--- src/rtl/regfile_wr_arbiter.sv ---
`default_nettype none
// +----------------------------------------------------------------------------+
// | regfile_wr_arbiter: shares one register-file write port between pipeline  |
// | writeback and a FIFO-buffered aux producer. Optional: WR_ARB_BYPASS_EN.   |
// | Revision: 1.0                                                             |
// +----------------------------------------------------------------------------+
module regfile_wr_arbiter #(
    parameter int DEPTH        = 4,
    parameter int STARVE_LIMIT = 8,
    parameter int DATA_W       = 32,
    parameter int ADDR_W       = 5
) (
    input  logic                         clk,
    input  logic                         reset_n,
    input  logic                         wb_valid,
    input  logic [ADDR_W-1:0]            wb_addr,
    input  logic [DATA_W-1:0]            wb_data,
    input  logic                         aux_valid,
    output logic                         aux_ready,
    input  logic [ADDR_W-1:0]            aux_addr,
    input  logic [DATA_W-1:0]            aux_data,
    output logic                         wr_en,
    output logic [ADDR_W-1:0]            write_addr,
    output logic [DATA_W-1:0]            write_data,
    output logic                         wb_stall,
    output logic [$clog2(DEPTH+1)-1:0]   fifo_count,
    output logic                         proto_err
);

    localparam int c_PTR_W = $clog2(DEPTH);
    localparam int c_CNT_W = $clog2(DEPTH+1);
    localparam int c_STV_W = $clog2(STARVE_LIMIT+1);
    localparam int c_ENT_W = ADDR_W + DATA_W;

    logic [c_ENT_W-1:0] r_mem [DEPTH];
    logic [c_PTR_W-1:0] r_wr_ptr;
    logic [c_PTR_W-1:0] r_rd_ptr;
    logic [c_CNT_W-1:0] r_count;
    logic [c_STV_W-1:0] r_starve;
    logic               r_wb_stall;
    logic               r_aux_ready;
    logic               r_proto_err;
    logic               r_wr_en;
    logic [ADDR_W-1:0]  r_write_addr;
    logic [DATA_W-1:0]  r_write_data;

    logic               w_push;
    logic               w_fifo_push;
    logic               w_pop;
    logic               w_waiting;
    logic               w_head_zero;
    logic               w_wb_live;
    logic               w_bypass;
    logic [ADDR_W-1:0]  w_head_addr;
    logic [DATA_W-1:0]  w_head_data;
    logic [c_CNT_W-1:0] w_count_next;
    logic [c_STV_W-1:0] w_starve_next;
    logic               w_wr_en;
    logic [ADDR_W-1:0]  w_wr_addr;
    logic [DATA_W-1:0]  w_wr_data;

    assign w_push      = aux_valid & r_aux_ready;
    assign w_waiting   = (r_count != '0);
    assign {w_head_addr, w_head_data} = r_mem[r_rd_ptr];
    assign w_head_zero = w_waiting & (w_head_addr == '0);
    // Writes to x0 are architecturally discarded, so they never claim the port.
    assign w_wb_live   = wb_valid & (wb_addr != '0);

`ifdef WR_ARB_BYPASS_EN
    assign w_bypass = w_push & ~w_waiting & ~w_wb_live & ~r_wb_stall;
`else
    assign w_bypass = 1'b0;
`endif

    // An x0 head drains even while writeback owns the port.
    assign w_pop       = w_waiting & (w_head_zero | ~w_wb_live);
    assign w_fifo_push = w_push & ~w_bypass;

    always_comb begin
        w_wr_en   = 1'b0;
        w_wr_addr = '0;
        w_wr_data = '0;
        if (w_wb_live) begin
            w_wr_en   = 1'b1;
            w_wr_addr = wb_addr;
            w_wr_data = wb_data;
        end else if (w_waiting && !w_head_zero) begin
            w_wr_en   = 1'b1;
            w_wr_addr = w_head_addr;
            w_wr_data = w_head_data;
        end else if (w_bypass && (aux_addr != '0)) begin
            w_wr_en   = 1'b1;
            w_wr_addr = aux_addr;
            w_wr_data = aux_data;
        end
    end

    always_comb begin
        w_count_next = r_count;
        if (w_fifo_push && !w_pop) begin
            w_count_next = r_count + c_CNT_W'(1);
        end else if (!w_fifo_push && w_pop) begin
            w_count_next = r_count - c_CNT_W'(1);
        end
    end

    always_comb begin
        w_starve_next = r_starve;
        if (!w_waiting || w_pop) begin
            w_starve_next = '0;
        end else if (r_starve != c_STV_W'(STARVE_LIMIT)) begin
            w_starve_next = r_starve + c_STV_W'(1);
        end
    end

    always_ff @(posedge clk) begin
        if (w_fifo_push) begin
            r_mem[r_wr_ptr] <= {aux_addr, aux_data};
        end
    end

    always_ff @(posedge clk or negedge reset_n) begin
        if (!reset_n) begin
            r_wr_ptr     <= '0;
            r_rd_ptr     <= '0;
            r_count      <= '0;
            r_starve     <= '0;
            r_wb_stall   <= 1'b0;
            r_aux_ready  <= 1'b0;
            r_proto_err  <= 1'b0;
            r_wr_en      <= 1'b0;
            r_write_addr <= '0;
            r_write_data <= '0;
        end else begin
            if (w_fifo_push) begin
                r_wr_ptr <= r_wr_ptr + c_PTR_W'(1);
            end
            if (w_pop) begin
                r_rd_ptr <= r_rd_ptr + c_PTR_W'(1);
            end
            r_count      <= w_count_next;
            r_starve     <= w_starve_next;
            r_wb_stall   <= (w_starve_next == c_STV_W'(STARVE_LIMIT));
            // Ready follows the post-update occupancy; no pass-through when full.
            r_aux_ready  <= (w_count_next < c_CNT_W'(DEPTH));
            if (wb_valid && r_wb_stall) begin
                r_proto_err <= 1'b1;
            end
            r_wr_en      <= w_wr_en;
            r_write_addr <= w_wr_addr;
            r_write_data <= w_wr_data;
        end
    end

    assign aux_ready  = r_aux_ready;
    assign wr_en      = r_wr_en;
    assign write_addr = r_write_addr;
    assign write_data = r_write_data;
    assign wb_stall   = r_wb_stall;
    assign fifo_count = r_count;
    assign proto_err  = r_proto_err;

endmodule
`default_nettype wire

--- config.mk ---
export PLATFORM = ihp-sg13g2
export DESIGN_NAME = regfile_wr_arbiter
export DESIGN_NICKNAME = d
export VERILOG_FILES = /design/src/rtl/regfile_wr_arbiter.sv
export SDC_FILE = /design/constraint.sdc
export NUM_CORES = 1
export LEC_CHECK = 0
export ABC_AREA = 1
export BUFFER_PORTS_ARGS = -buffer_cell sg13g2_buf_2
export CORE_ASPECT_RATIO = 0.7
export CORE_UTILIZATION = 40
export DETAILED_ROUTE_END_ITERATION = 16
export PLACE_DENSITY = 0.56
export SYNTH_ARGS = -nofsm -noshare
export SYNTH_HDL_FRONTEND = slang
export SYNTH_SLANG_ARGS = --single-unit
--- constraint.sdc ---
create_clock -name clk -period 1.2 [get_ports clk]
set_input_delay 0.24 -clock clk [delete_from_list [all_inputs] [get_ports clk]]
set_output_delay 0.24 -clock clk [all_outputs]
set_load 0.02 [all_outputs]
======== Word-level counts from Yosys, hierarchy flattened ========
Memories as Yosys holds them, arrays and structs flattened.
Index checks and enable logic that the tools add are counted.
word-level totals
  register bits ........................... 52
  latch bits .............................. 0
  RAM bits ................................ 148
  ROM bits ................................ 0
  bits of input ports ..................... 78
  output and inout port bits .............. 44
  logic and storage cells ................. 49
  memories ................................ 1
cells by class
  add/sub/neg operators ................... 5
  $mul .................................... 0
  div/mod/pow operators ................... 0
  order comparisons ....................... 1
  eq/ne operators ......................... 2
  shifts and indexed selects .............. 0
  muxes and demuxes ....................... 12
  bitwise logic cells ..................... 6
  reduce and logical (&&, ||, !) cells .... 12
memories
  name   depth  width  rd ports  clocked after Yosys merged registers in  wr ports  RTL line  source
  r_mem  4      37     1         0                                        1         35        logic [c_ENT_W-1:0] r_mem [DEPTH];
operators by type and width
  cell                                               count
  two-way mux 32 bit                                 2
  two-way mux 5 bit                                  2
  two-way mux 4 bit                                  2
  two-way mux 3 bit                                  2
  logical NOT 5 bit                                  1
  nonzero test 5 bit                                 1
  adder 2 x 1 -> 2 bit, second input constant        2
  adder 4 x 1 -> 4 bit, second input constant        1
  AND 1 bit                                          4
  == test 4 bit, second input constant               1
  logical AND 1 bit                                  4
  logical NOT 1 bit                                  4
  two-way mux 1 bit                                  4
  inequality test 4 bit, second input constant       1
  adder 3 x 1 -> 3 bit, second input constant        1
  less-than comparator 3 bit, second input constant  1
  nonzero test 3 bit                                 1
  subtractor 3 x 1 -> 3 bit, second input constant   1
  logical OR 1 bit                                   1
  NOT 1 bit                                          1
  OR 1 bit                                           1

======== Longest topological paths before layout ========
Gate-level depths: netlist (run 1).
  depth in word-level cells ............... 9
  gate-level depth with buffers ........... 13
  mapped depth without buffers ............ 12

======== Worst setup path after synthesis (run 1) ========
Ideal clock, no wire load.
  path type ............................... input-to-reg
  from .................................... input wb_addr[3]
  to ...................................... register r_write_data[10], in the netlist write_data[10]
  setup time .............................. 0.130 ns
  arrival time ............................ 0.972 ns
  data required time ...................... 1.070 ns
  setup slack ............................. 0.098 ns
  cell stages on the path ................. 11
  buffers on the path ..................... 2
  cells stage by stage .................... nor4_2 nand2_1 nand2_1 buf_4 nand2_2 inv_2 nand2_2 inv_4 buf_8 nand2_1 o21ai_1
on the way
  word-level cells in the longest chain between the ends .. 3
ends and longest elaborated chain
  what                  RTL line  source
  from (decl)           16        input logic [ADDR_W-1:0] wb_addr,
  nonzero test 5 bit    67        assign w_wb_live = wb_valid & (wb_addr != '0);
  AND 1 bit             67
  two-way mux 32 bit    83        if (w_wb_live) begin
  via w_wr_data[10]     60        logic [DATA_W-1:0] w_wr_data;
  to (signal assigned)  151       r_write_data <= w_wr_data;
  to (decl)             45        logic [DATA_W-1:0] r_write_data;
The timed path passes the listed nets, and every way through them passes these cells.
A chain may end at the register's enable or synchronous reset.

======== Worst setup path after layout (run 1) ========
  from .................................... register r_rd_ptr[0]
  to ...................................... register r_wb_stall, in the netlist wb_stall
on the way
  word-level cells in the longest chain between the ends .. 8
ends and longest elaborated chain
  what                      RTL line  source
  from (decl)               37        logic [c_PTR_W-1:0] r_rd_ptr;
  from (signal assigned)    139       r_rd_ptr <= r_rd_ptr + c_PTR_W'(1);
  memory read (4 x 37 bit)  n/a
  logical NOT 5 bit         65        assign w_head_zero = w_waiting & (w_head_addr == '0);
  AND 1 bit                 65
  OR 1 bit                  76        assign w_pop = w_waiting & (w_head_zero | ~w_wb_live);
  AND 1 bit                 76
  logical OR 1 bit          109       if (!w_waiting || w_pop) begin
  two-way mux 4 bit         109
  via w_starve_next[1]      57        logic [c_STV_W-1:0] w_starve_next;
  == test 4 bit             143       r_wb_stall <= (w_starve_next == c_STV_W'(STARVE_LIMIT));
  to (signal assigned)      143
  to (decl)                 40        logic r_wb_stall;
The timed path passes the listed nets, and every way through them passes these cells.

==> flow_summary.json, run 1 <==
{
  "status": "complete, but fails checks",
  "violations": "fanout limit, setup timing",
  "netlist_top_cells_area": "dfrbpq_1 (60%), nand2_1 (11%), o21ai_1 (8.2%), a21oi_1 (5.8%), inv_1 (2.6%)",
  "synth_cell_types": 29,
  "gp_congestion": 0.4970,
  "hpwlAfterDp_um": 24290,
  "cp-end-kind": "flop",
  "rsz0062_at_grt": "true",
  "drv_slew": 0,
  "ctsHoldBuffers": 0,
  "io_pins": 122,
  "clk_pin_slew_worst_paths_ps": 30,
  "p_per_area_nw_per_um2": 1296,
  "overflow": 0,
  "hold_violations": 0,
  "min_to": "write_data[18]$_DFF_PN0_",
  "cts_tree": "built",
  "final_util": 0.5288,
  "internal-power_w": 0.02032,
  "r2r-end": "wb_stall$_DFF_PN0_",
  "clock_latency_ps": 370,
  "ir_drop_uv": 72190,
  "synthToLayoutAreaGrowth_pct": 30.02,
  "crit_fanout": 8,
  "pwr-share-clk": 0.218,
  "hold_depth": 3,
  "io_buffers": 121,
  "ys.warnings.count": 1,
  "min_from": "wb_data[18]",
  "fin_area_um2": 21190,
  "switchingPower_w": 0.007156,
  "clock_path_buffers": 3,
  "die_y_um": 203.9,
  "worst_slack_ps": -40.82,
  "drcViolationCount": 0,
  "start_util": 0.4067,
  "yosysTopAreaCell": "dfrbpq_1",
  "antenna_cells": 0,
  "yosysTopAreaCellShare": 0.6011,
  "grt_pass1_vias": 7789,
  "place_area_um2": 19280,
  "antenna_found_initial": 0,
  "routed_wl_um": 31300,
  "grt_max_degree": 17,
  "r2r_slack_ps": -40,
  "hold_class": "input port to flop",
  "drtPass1Iterations": 4,
  "fin_crit_sh": 1.034,
  "drt-initial-drc-count": 215,
  "syn_area_per_cell_um2": 16.75,
  "finalPower_w": 0.02747,
  "r2r.worst_path.cells": 14,
  "crit_required_ps": 1450,
  "die_w_um": 276.3,
  "cap_violations": 0,
  "leakage_nw": 1308,
  "viasPerCell": 5.177,
  "ys_seq_area_frac": 0.6011,
  "cts_buffers": 49,
  "die-area_um2": 56330,
  "num_rows": 44,
  "grt_use_total": 0.07507,
  "drv_fanout": 1,
  "startpoint_type": "flop",
  "cp_data_arrival_time_ps": 1500,
  "n_fill_cell": 2295,
  "fin_skew_ps": 4.428,
  "synth_seq_cells": 200,
  "htreeDepth": 5,
  "nets": 1463,
  "setup_viol": 10,
  "tightest_slew_ps": 208.7,
  "clock_sinks": 200,
  "p_seq_frac": 0.512,
  "num_vias": 7201,
  "pwr-share-comb": 0.270,
  "timing.setup.critical_path_class": "flop to flop",
  "layout_commonest_cell": "nand2_1",
  "syn-cell-area_um2": 16300,
  "fmax_mhz": 805.9,
  "p_sw_frac": 0.2605,
  "final_cell_mix": "nand2_1 (212), dfrbpq_1 (199), buf_2 (149), o21ai_1 (148), tiehi (148)",
  "grt_pass1_wl_um": 49770,
  "rr_startpoint": "r_rd_ptr[0]$_DFFE_PN0P_",
  "syn_inst": 973,
  "coreArea_um2": 40080,
  "wire_per_inst_um": 22.50,
  "nWellTaps": 0,
  "clockRootBuffer": "buf_8",
  "antenna_left": 0,
  "relSlewSlack": 0.9168,
  "drive_gt1_frac": 0.2150,
  "period_minus_slack_ps": 1241
}
[final cells by class]
class	instances	area, um2	area share
multi-input cells	624	5445	0.2569
clock inverters	8	43.55	0.002055
clock buffers	49	1504	0.07097
inverters	84	499.0	0.02354
tie cells	148	1074	0.05068
flip-flops and latches	200	9800	0.4624
repair buffers	278	2829	0.1335
[sequential cells by signal, summed over array words and instances, names as in the netlist]
register,cells
r_mem,148
write_data,32
write_addr,5
r_starve,4
fifo_count,3
r_rd_ptr,2
r_wr_ptr,2
aux_ready,1
proto_err,1
wb_stall,1
wr_en,1
[per-stage QoR]
step	instances	setup slack [ps]	hold WS, ps	TNS, ps
final	1391	-40.82	37.60	-84.94
after global routing	1391	-132.9	5.289	-4084
after CTS	1386	-28.77	11.05	-216.4
after detailed placement	1324	-470.5	273.3	-9015
after global placement	1322	-103.5	274.2	-814.4
after floorplan	1120	98.35	263.7	0
[kinds of logic after synthesis]
kind of cell | synth area share
AOI/OAI and AO/OA | 0.1657
xor gates and xnor gates | 0.007124
buffers and inverters | 0.07180
DFF | 0.6011
other | 0.0004453
and+or+nand+nor | 0.1538
[cell usage after synthesis (all sizes together)]
cell type and n:
nand2 257, dfrbpq 200, o21ai 148, a21oi 106, inv 84, buf 64, nor2 47, a22oi 32
nand3 13, xnor2 5, a21o 3, nand2b 3, nor3 3, xor2 3, nor2b 2, nand4 1
nor4 1, tiehi 1
[worst max-delay path by stage]
| stage | from | end | slack (ps) | depth (start not counted) |
|---|---|---|---|---|
| 2_1_floorplan | wb_addr[3] | write_data[10]$_DFF_PN0_ | 100 | 11 |
| 3_3_place_gp | r_rd_ptr[1]$_DFFE_PN0P_ | write_data[20]$_DFF_PN0_ | -100 | 8 |
| 3_5_place_dp | wb_addr[3] | write_data[6]$_DFF_PN0_ | -470 | 10 |
| 4_1_cts | r_rd_ptr[0]$_DFFE_PN0P_ | write_data[10]$_DFF_PN0_ | -30 | 13 |
| 5_1_grt | r_rd_ptr[0]$_DFFE_PN0P_ | wb_stall$_DFF_PN0_ | -130 | 14 |
| 6_report | r_rd_ptr[0]$_DFFE_PN0P_ | wb_stall$_DFF_PN0_ | -40 | 14 |
[worst max-delay path, cell delays in order, from the launching register on]
cell      delay, ps
dfrbpq_2        200
buf_8           100
inv_16           30
nand2_1          30
nand3_1          70
nand2_1          70
nand2_2          50
nor2_2           60
nand2_2         100
buf_2           100
nand3_1          40
buf_4           110
nand2b_1         80
inv_2            30
nor2_2           40
[power by group through the flow]
stage / clock network [W] / registers (W) / logic, W
2_1_floorplan: 0 / 0.0143 / 0.00420
3_3_place_gp: 0 / 0.0141 / 0.00687
3_5_place_dp: 0 / 0.0141 / 0.00697
4_1_cts: 0.00610 / 0.0141 / 0.00715
5_1_grt: 0.00639 / 0.0143 / 0.00835
6_report: 0.00600 / 0.0141 / 0.00742
[per-layer routing]
metal   wire, um  vias to the layer above  GRT usage
Metal5         0                        -          0
Metal4       386                        0  0.0002310
Metal3     15200                       46     0.1350
Metal2     15710                     3125     0.1677
Metal1         -                     4030          -
[timing repair]
| action | CTS | global route |
|---|---|---|
| setup buffers | 5 | 7 |
| gates cloned | 0 | 0 |
| setup endpoints to repair | 39 | 74 |
| pin swaps | 3 | 5 |
| resized for setup | 20 | 40 |
Note: power is estimated with default switching activity, not from simulation.
==> inputs of run 2 (changes only) <==
SETUP_SLACK_MARGIN = 0.05   (was unset)
TNS_END_PERCENT = 30   (was unset)
clock period = 1.3 ns   (was 1.2 ns; I/O delays follow)
==> run 2 against run 1 <==
Net effect: the run ends with fanout limit unresolved; clock-buffer cell count is the same; register-to-register slack improved by 110 ps; final area down 1.5%; sequential power shrank 8%; utilization shrank 0.77 points; hold slack better by 20 ps; wire length is 1.7% higher; critical path type unchanged; largest power group unchanged.
==> flow_summary.json, run 2 (synthesis results as in run 1) <==
{
  "start_util": 0.4067,
  "fin_area_um2": 20890,
  "wire_per_inst_um": 23.21,
  "layout_commonest_cell": "nand2_1",
  "hold_violations": 0,
  "routed_wl_um": 31820,
  "relSlewSlack": 0.8756,
  "clock_latency_ps": 370,
  "crit_fanout": 8,
  "drtPass1Iterations": 4,
  "antenna_cells": 0,
  "crit_chain": "buf_8, inv_16, nand2_2, nand3_1, nand2_2, nand2_2, nor2_2, nand2_2, buf_8, nand3_1, inv_2, o21ai_1, nand2_1",
  "max_stage_delay_ps": 200,
  "grt_use_total": 0.07533,
  "cts_buffers": 49,
  "clockRootBuffer": "buf_8",
  "ir_drop_uv": 24890,
  "drt-initial-drc-count": 279,
  "htreeDepth": 5,
  "tightest_slew_ps": 311.9,
  "clk_pin_slew_worst_paths_ps": 30,
  "clock_path_buffers": 3,
  "grt_busiest_layer": "Metal2",
  "synthToLayoutAreaGrowth_pct": 28.13,
  "metal4_usage": 0,
  "nWellTaps": 0,
  "clock_sinks": 200,
  "io_buffers": 121,
  "die_w_um": 276.3,
  "largest_register": "r_mem",
  "place_area_um2": 18990,
  "coreArea_um2": 40080,
  "hold_class": "input port to async pin",
  "instances_no_fill": 1371,
  "grt_pass1_wl_um": 49890,
  "hpwlAfterDp_um": 24570,
  "num_vias": 7169,
  "die_y_um": 203.9,
  "p_per_area_nw_per_um2": 1206,
  "leakage_nw": 1320,
  "fmax_mhz": 813.3,
  "grt_use_metal2": 0.1677,
  "worst_slack_ps": 70.47,
  "final_cell_mix": "nand2_1 (206), dfrbpq_1 (199), buf_2 (156), o21ai_1 (148), tiehi (148)",
  "cp-end-kind": "flop",
  "fin_skew_ps": 4.746,
  "violations": "fanout limit",
  "dp.cells": 1308,
  "final.setup.tns_ps": 0,
  "drv_slew": 0,
  "die-area_um2": 56330,
  "io_pins": 122,
  "critPathMostFrequentCell": "nand2_2",
  "gp_congestion": 0.4964,
  "largest_register_ffs": 148,
  "finalPower_w": 0.02519,
  "cts_tree": "built",
  "grt_pass1_vias": 7809,
  "num_rows": 44,
  "fin_crit_sh": 0.9458,
  "setup_viol": 0,
  "antenna_found_initial": 0,
  "startpoint_type": "flop",
  "use_metal3": 0.1361,
  "viasPerCell": 5.229,
  "dp_slack_ps": -214.7,
  "cap_violations": 0,
  "critPathSlowestCell": "dfrbpq_2",
  "drv_fanout": 1,
  "antenna_left": 0,
  "period_minus_slack_ps": 1230,
  "cp_data_arrival_time_ps": 1480,
  "rsz0062_at_grt": "true",
  "crit_required_ps": 1550,
  "grt_max_degree": 17,
  "drive_gt1_frac": 0.2188,
  "status": "complete, but fails checks",
  "timing.setup.critical_path_class": "flop to flop",
  "nets": 1443,
  "drcViolationCount": 0,
  "overflow": 0
}
[run 2: cell type report]
cell class	count	area, um2
Multi-Input combinational cell	624	5472
Clock inverter	8	43.55
Clock buffer	49	1504
Tie cell	148	1074
Fill cell	2332	19190
Inverter	84	506.2
Timing Repair Buffer	258	2486
Sequential cell	200	9800
[run 2: critical path, delay by kind of cell, from the launching register on]
kind / cells / cell delay [ps]
flops: 1 / 200
compound gates: 1 / 90
simple gates: 8 / 540
buf+inv: 4 / 280
[run 2: worst paths after layout]
path	cells after the start	startpoint	to	slack, ps
min	1	reset_n	proto_err$_DFFE_PN0P_	60
max	13	r_rd_ptr[0]$_DFFE_PN0P_	fifo_count[1]$_DFFE_PN0P_	70
max in group asynchronous	3	reset_n	write_data[14]$_DFF_PN0_	720
min reg2reg	1	r_starve[0]$_DFF_PN0_	r_starve[0]$_DFF_PN0_	280
min in group clk	3	wb_data[20]	write_data[20]$_DFF_PN0_	60
max reg2reg	13	r_rd_ptr[0]$_DFFE_PN0P_	fifo_count[1]$_DFFE_PN0P_	70
[run 2: repair_timing]
action	4_1_cts	5_1_grt
endpoints found under the setup margin	32	47
setup buffers	0	6
endpoints found under the hold margin	0	0
pin swaps	0	10
hold buffers	0	0
gates resized for setup	8	63
[run 2: per-stage QoR]
stage | utilization | hold WS, ps
2_1_floorplan | - | 263.7
3_3_place_gp | 0.4736 | 271.0
3_5_place_dp | 0.4738 | 273.1
4_1_cts | 0.5129 | 30.01
5_1_grt | 0.5211 | 27.09
6_report | 0.5211 | 57.86
[run 2: metal layers]
metal,routed length (um),part of all wire
Metal2,16350,0.51
Metal3,15340,0.48
Metal5,0,0
Metal4,128,0.0040
[run 2: where the power goes]
part	internal, W	total (W)	switching, W
Sequential	0.0121	0.0130	0.000876
Combinational	0.00273	0.00663	0.00389
Clock	0.00367	0.00555	0.00187
Total	0.0185	0.0252	0.00664
==> inputs of run 3 (changes only) <==
REMOVE_ABC_BUFFERS = 1   (was unset)
==> run 3 against run 2 <==
Net effect: the run still ends with fanout limit unresolved; power is 0.39% lower; global-route usage is 0.12 points lower; final cell count is 0.36% lower; combinational power is 2% lower; worst setup slack worse by 53 ps; non-clock buffer count is 5 lower; wire length is 0.44% lower.
==> flow_summary.json, run 3 (synthesis results as in run 1) <==
{
  "clk_pin_slew_worst_paths_ps": 30,
  "drive_gt1_frac": 0.2042,
  "largest_register": "r_mem",
  "cts_tree": "built",
  "nWellTaps": 0,
  "pwr-share-clk": 0.222,
  "max_stage_delay_ps": 210,
  "switchingPower_w": 0.006548,
  "fin_skew_ps": 5.165,
  "hold_class": "input port to flop",
  "status": "complete, but fails checks",
  "clock_path_buffers": 3,
  "timing.setup.critical_path_class": "flop to flop",
  "die_w_um": 276.3,
  "drcViolationCount": 0,
  "relSlewSlack": 0.8947,
  "num_rows": 44,
  "period_minus_slack_ps": 1282,
  "hpwlAfterDp_um": 24270,
  "critPathSlowestCell": "dfrbpq_2",
  "worst-path-buf-inv": 4,
  "crit_required_ps": 1550,
  "grt_pass1_vias": 7593,
  "nets": 1438,
  "hold_depth": 3,
  "drtPass1Iterations": 4,
  "grt_max_degree": 17,
  "startpoint_type": "flop",
  "drv_slew": 0,
  "layout_commonest_cell": "nand2_1",
  "r2r.worst_path.cells": 13,
  "wire_per_inst_um": 23.19,
  "antenna_cells": 0,
  "p_sw_frac": 0.2609,
  "io_buffers": 121,
  "grt_use_total": 0.07412,
  "clock_latency_ps": 370,
  "crit_fanout": 7,
  "grt_pass1_wl_um": 49080,
  "setup_viol": 0,
  "viasPerCell": 5.190,
  "coreArea_um2": 40080,
  "critPathTopFamily": "simple AND/OR/NAND/NOR gates",
  "overflow": 0,
  "drv_fanout": 1,
  "cp-end-kind": "flop",
  "fmax_mhz": 780.0,
  "cts_buffers": 49,
  "hold_violations": 0,
  "tightest_slew_ps": 264.0,
  "gp_congestion": 0.5087,
  "pwr-share-comb": 0.260,
  "routed_wl_um": 31680,
  "final_cell_mix": "nand2_1 (231), dfrbpq_1 (199), buf_2 (152), o21ai_1 (148), tiehi (148)",
  "cp_data_arrival_time_ps": 1540,
  "io_pins": 122,
  "rsz0062_at_grt": "true",
  "leakage_nw": 1324,
  "num_vias": 7090,
  "drt-initial-drc-count": 208,
  "die-area_um2": 56330,
  "synthToLayoutAreaGrowth_pct": 27.78,
  "ir_drop_uv": 38270,
  "antenna_found_initial": 0,
  "die_y_um": 203.9,
  "clock_sinks": 200,
  "p_per_area_nw_per_um2": 1205,
  "dp_slack_ps": -50.53,
  "crit_chain": "buf_16, buf_8, nor2_2, nor2b_1, nand2_1, nand3_1, nor2_2, nand2_2, buf_2, nand3_1, inv_2, o21ai_1, nand2_1",
  "whs_ps": 56.82,
  "worst_slack_ps": 17.91,
  "internal-power_w": 0.01855,
  "clockRootBuffer": "buf_8",
  "antenna_left": 0,
  "cap_violations": 0,
  "largest_register_ffs": 148,
  "fin_crit_sh": 0.9862,
  "p_seq_frac": 0.519,
  "cp.depth": 13,
  "violations": "fanout limit",
  "start_util": 0.4067,
  "htreeDepth": 5
}
## run 3: changes by cell type in the layout (fill, tap and decap cells not counted)
cell,delta
nand2_1,+25
nor2_1,-2
buf_1,-7
nor2_2,+2
buf_4,+3
buf_2,-4
nand2_2,-25
buf_8,+3
## run 3: power by group through the flow
stage | clock, W | combinational (W) | sequential (W)
after global placement | 0 | 0.00606 | 0.0131
after detailed placement | 0 | 0.00613 | 0.0131
after floorplan | 0 | 0.00329 | 0.0134
final | 0.00556 | 0.00652 | 0.0130
after CTS | 0.00564 | 0.00623 | 0.0130
after global routing | 0.00587 | 0.00735 | 0.0132
## run 3: worst paths after layout
kind | slack [ps] | startpoint | to
setup / recovery | 20 | r_rd_ptr[0]$_DFFE_PN0P_ | fifo_count[1]$_DFFE_PN0P_
hold / removal | 60 | wb_data[19] | write_data[19]$_DFF_PN0_
setup reg to reg | 20 | r_rd_ptr[0]$_DFFE_PN0P_ | fifo_count[1]$_DFFE_PN0P_
hold reg to reg | 280 | proto_err$_DFFE_PN0P_ | proto_err$_DFFE_PN0P_
max in group asynchronous | 800 | reset_n | write_data[23]$_DFF_PN0_
min in group asynchronous | 160 | reset_n | write_data[26]$_DFF_PN0_
## run 3: cell type report
type                    count  area, um2
repair buffers            253       2513
multi-input cells         624       5389
fillers                  2333      19250
tie cells                 148       1074
flip-flops and latches    200       9800
clock buffers              49       1504
inverters                  84      506.2
clock inverters             8      43.55
## run 3: worst min-delay path: cells and delay by family
| kind | cells | cell delay (ps) |
|---|---|---|
| AOI/OAI and AO/OA | 1 | 50 |
| buffers and inverters | 2 | 90 |
## run 3: routing by layer
metal / vias up / routed length (um) / track usage
Metal2: 3070 / 15660 / 0.1583
Metal3: 42 / 15780 / 0.1392
Metal1: 3978 / - / -
Metal5: - / 0 / 0
Metal4: 0 / 240 / 0
## run 3: repair_timing
action                                  CTS  global route
setup buffers                             3             6
pin swaps                                 0             9
hold buffers                              0             0
gates resized for setup                  11            36
endpoints found under the setup margin   30            96
endpoints found under the hold margin     0             0
## run 3: stage by stage
stage / std cells / cell area, um2 / setup TNS, ps / total power [W] / util
detailed placement: 1300 / 18960 / -433.3 / 0.01920 / 0.4731
global placement: 1300 / 18960 / -238.0 / 0.01912 / 0.4731
finish: 1366 / 20830 / 0 / 0.02509 / 0.5197
global route: 1366 / 20830 / -2408 / 0.02644 / 0.5197
CTS: 1360 / 20560 / 0 / 0.02489 / 0.5131
floorplan: 1056 / 16700 / -177110 / 0.01666 / -
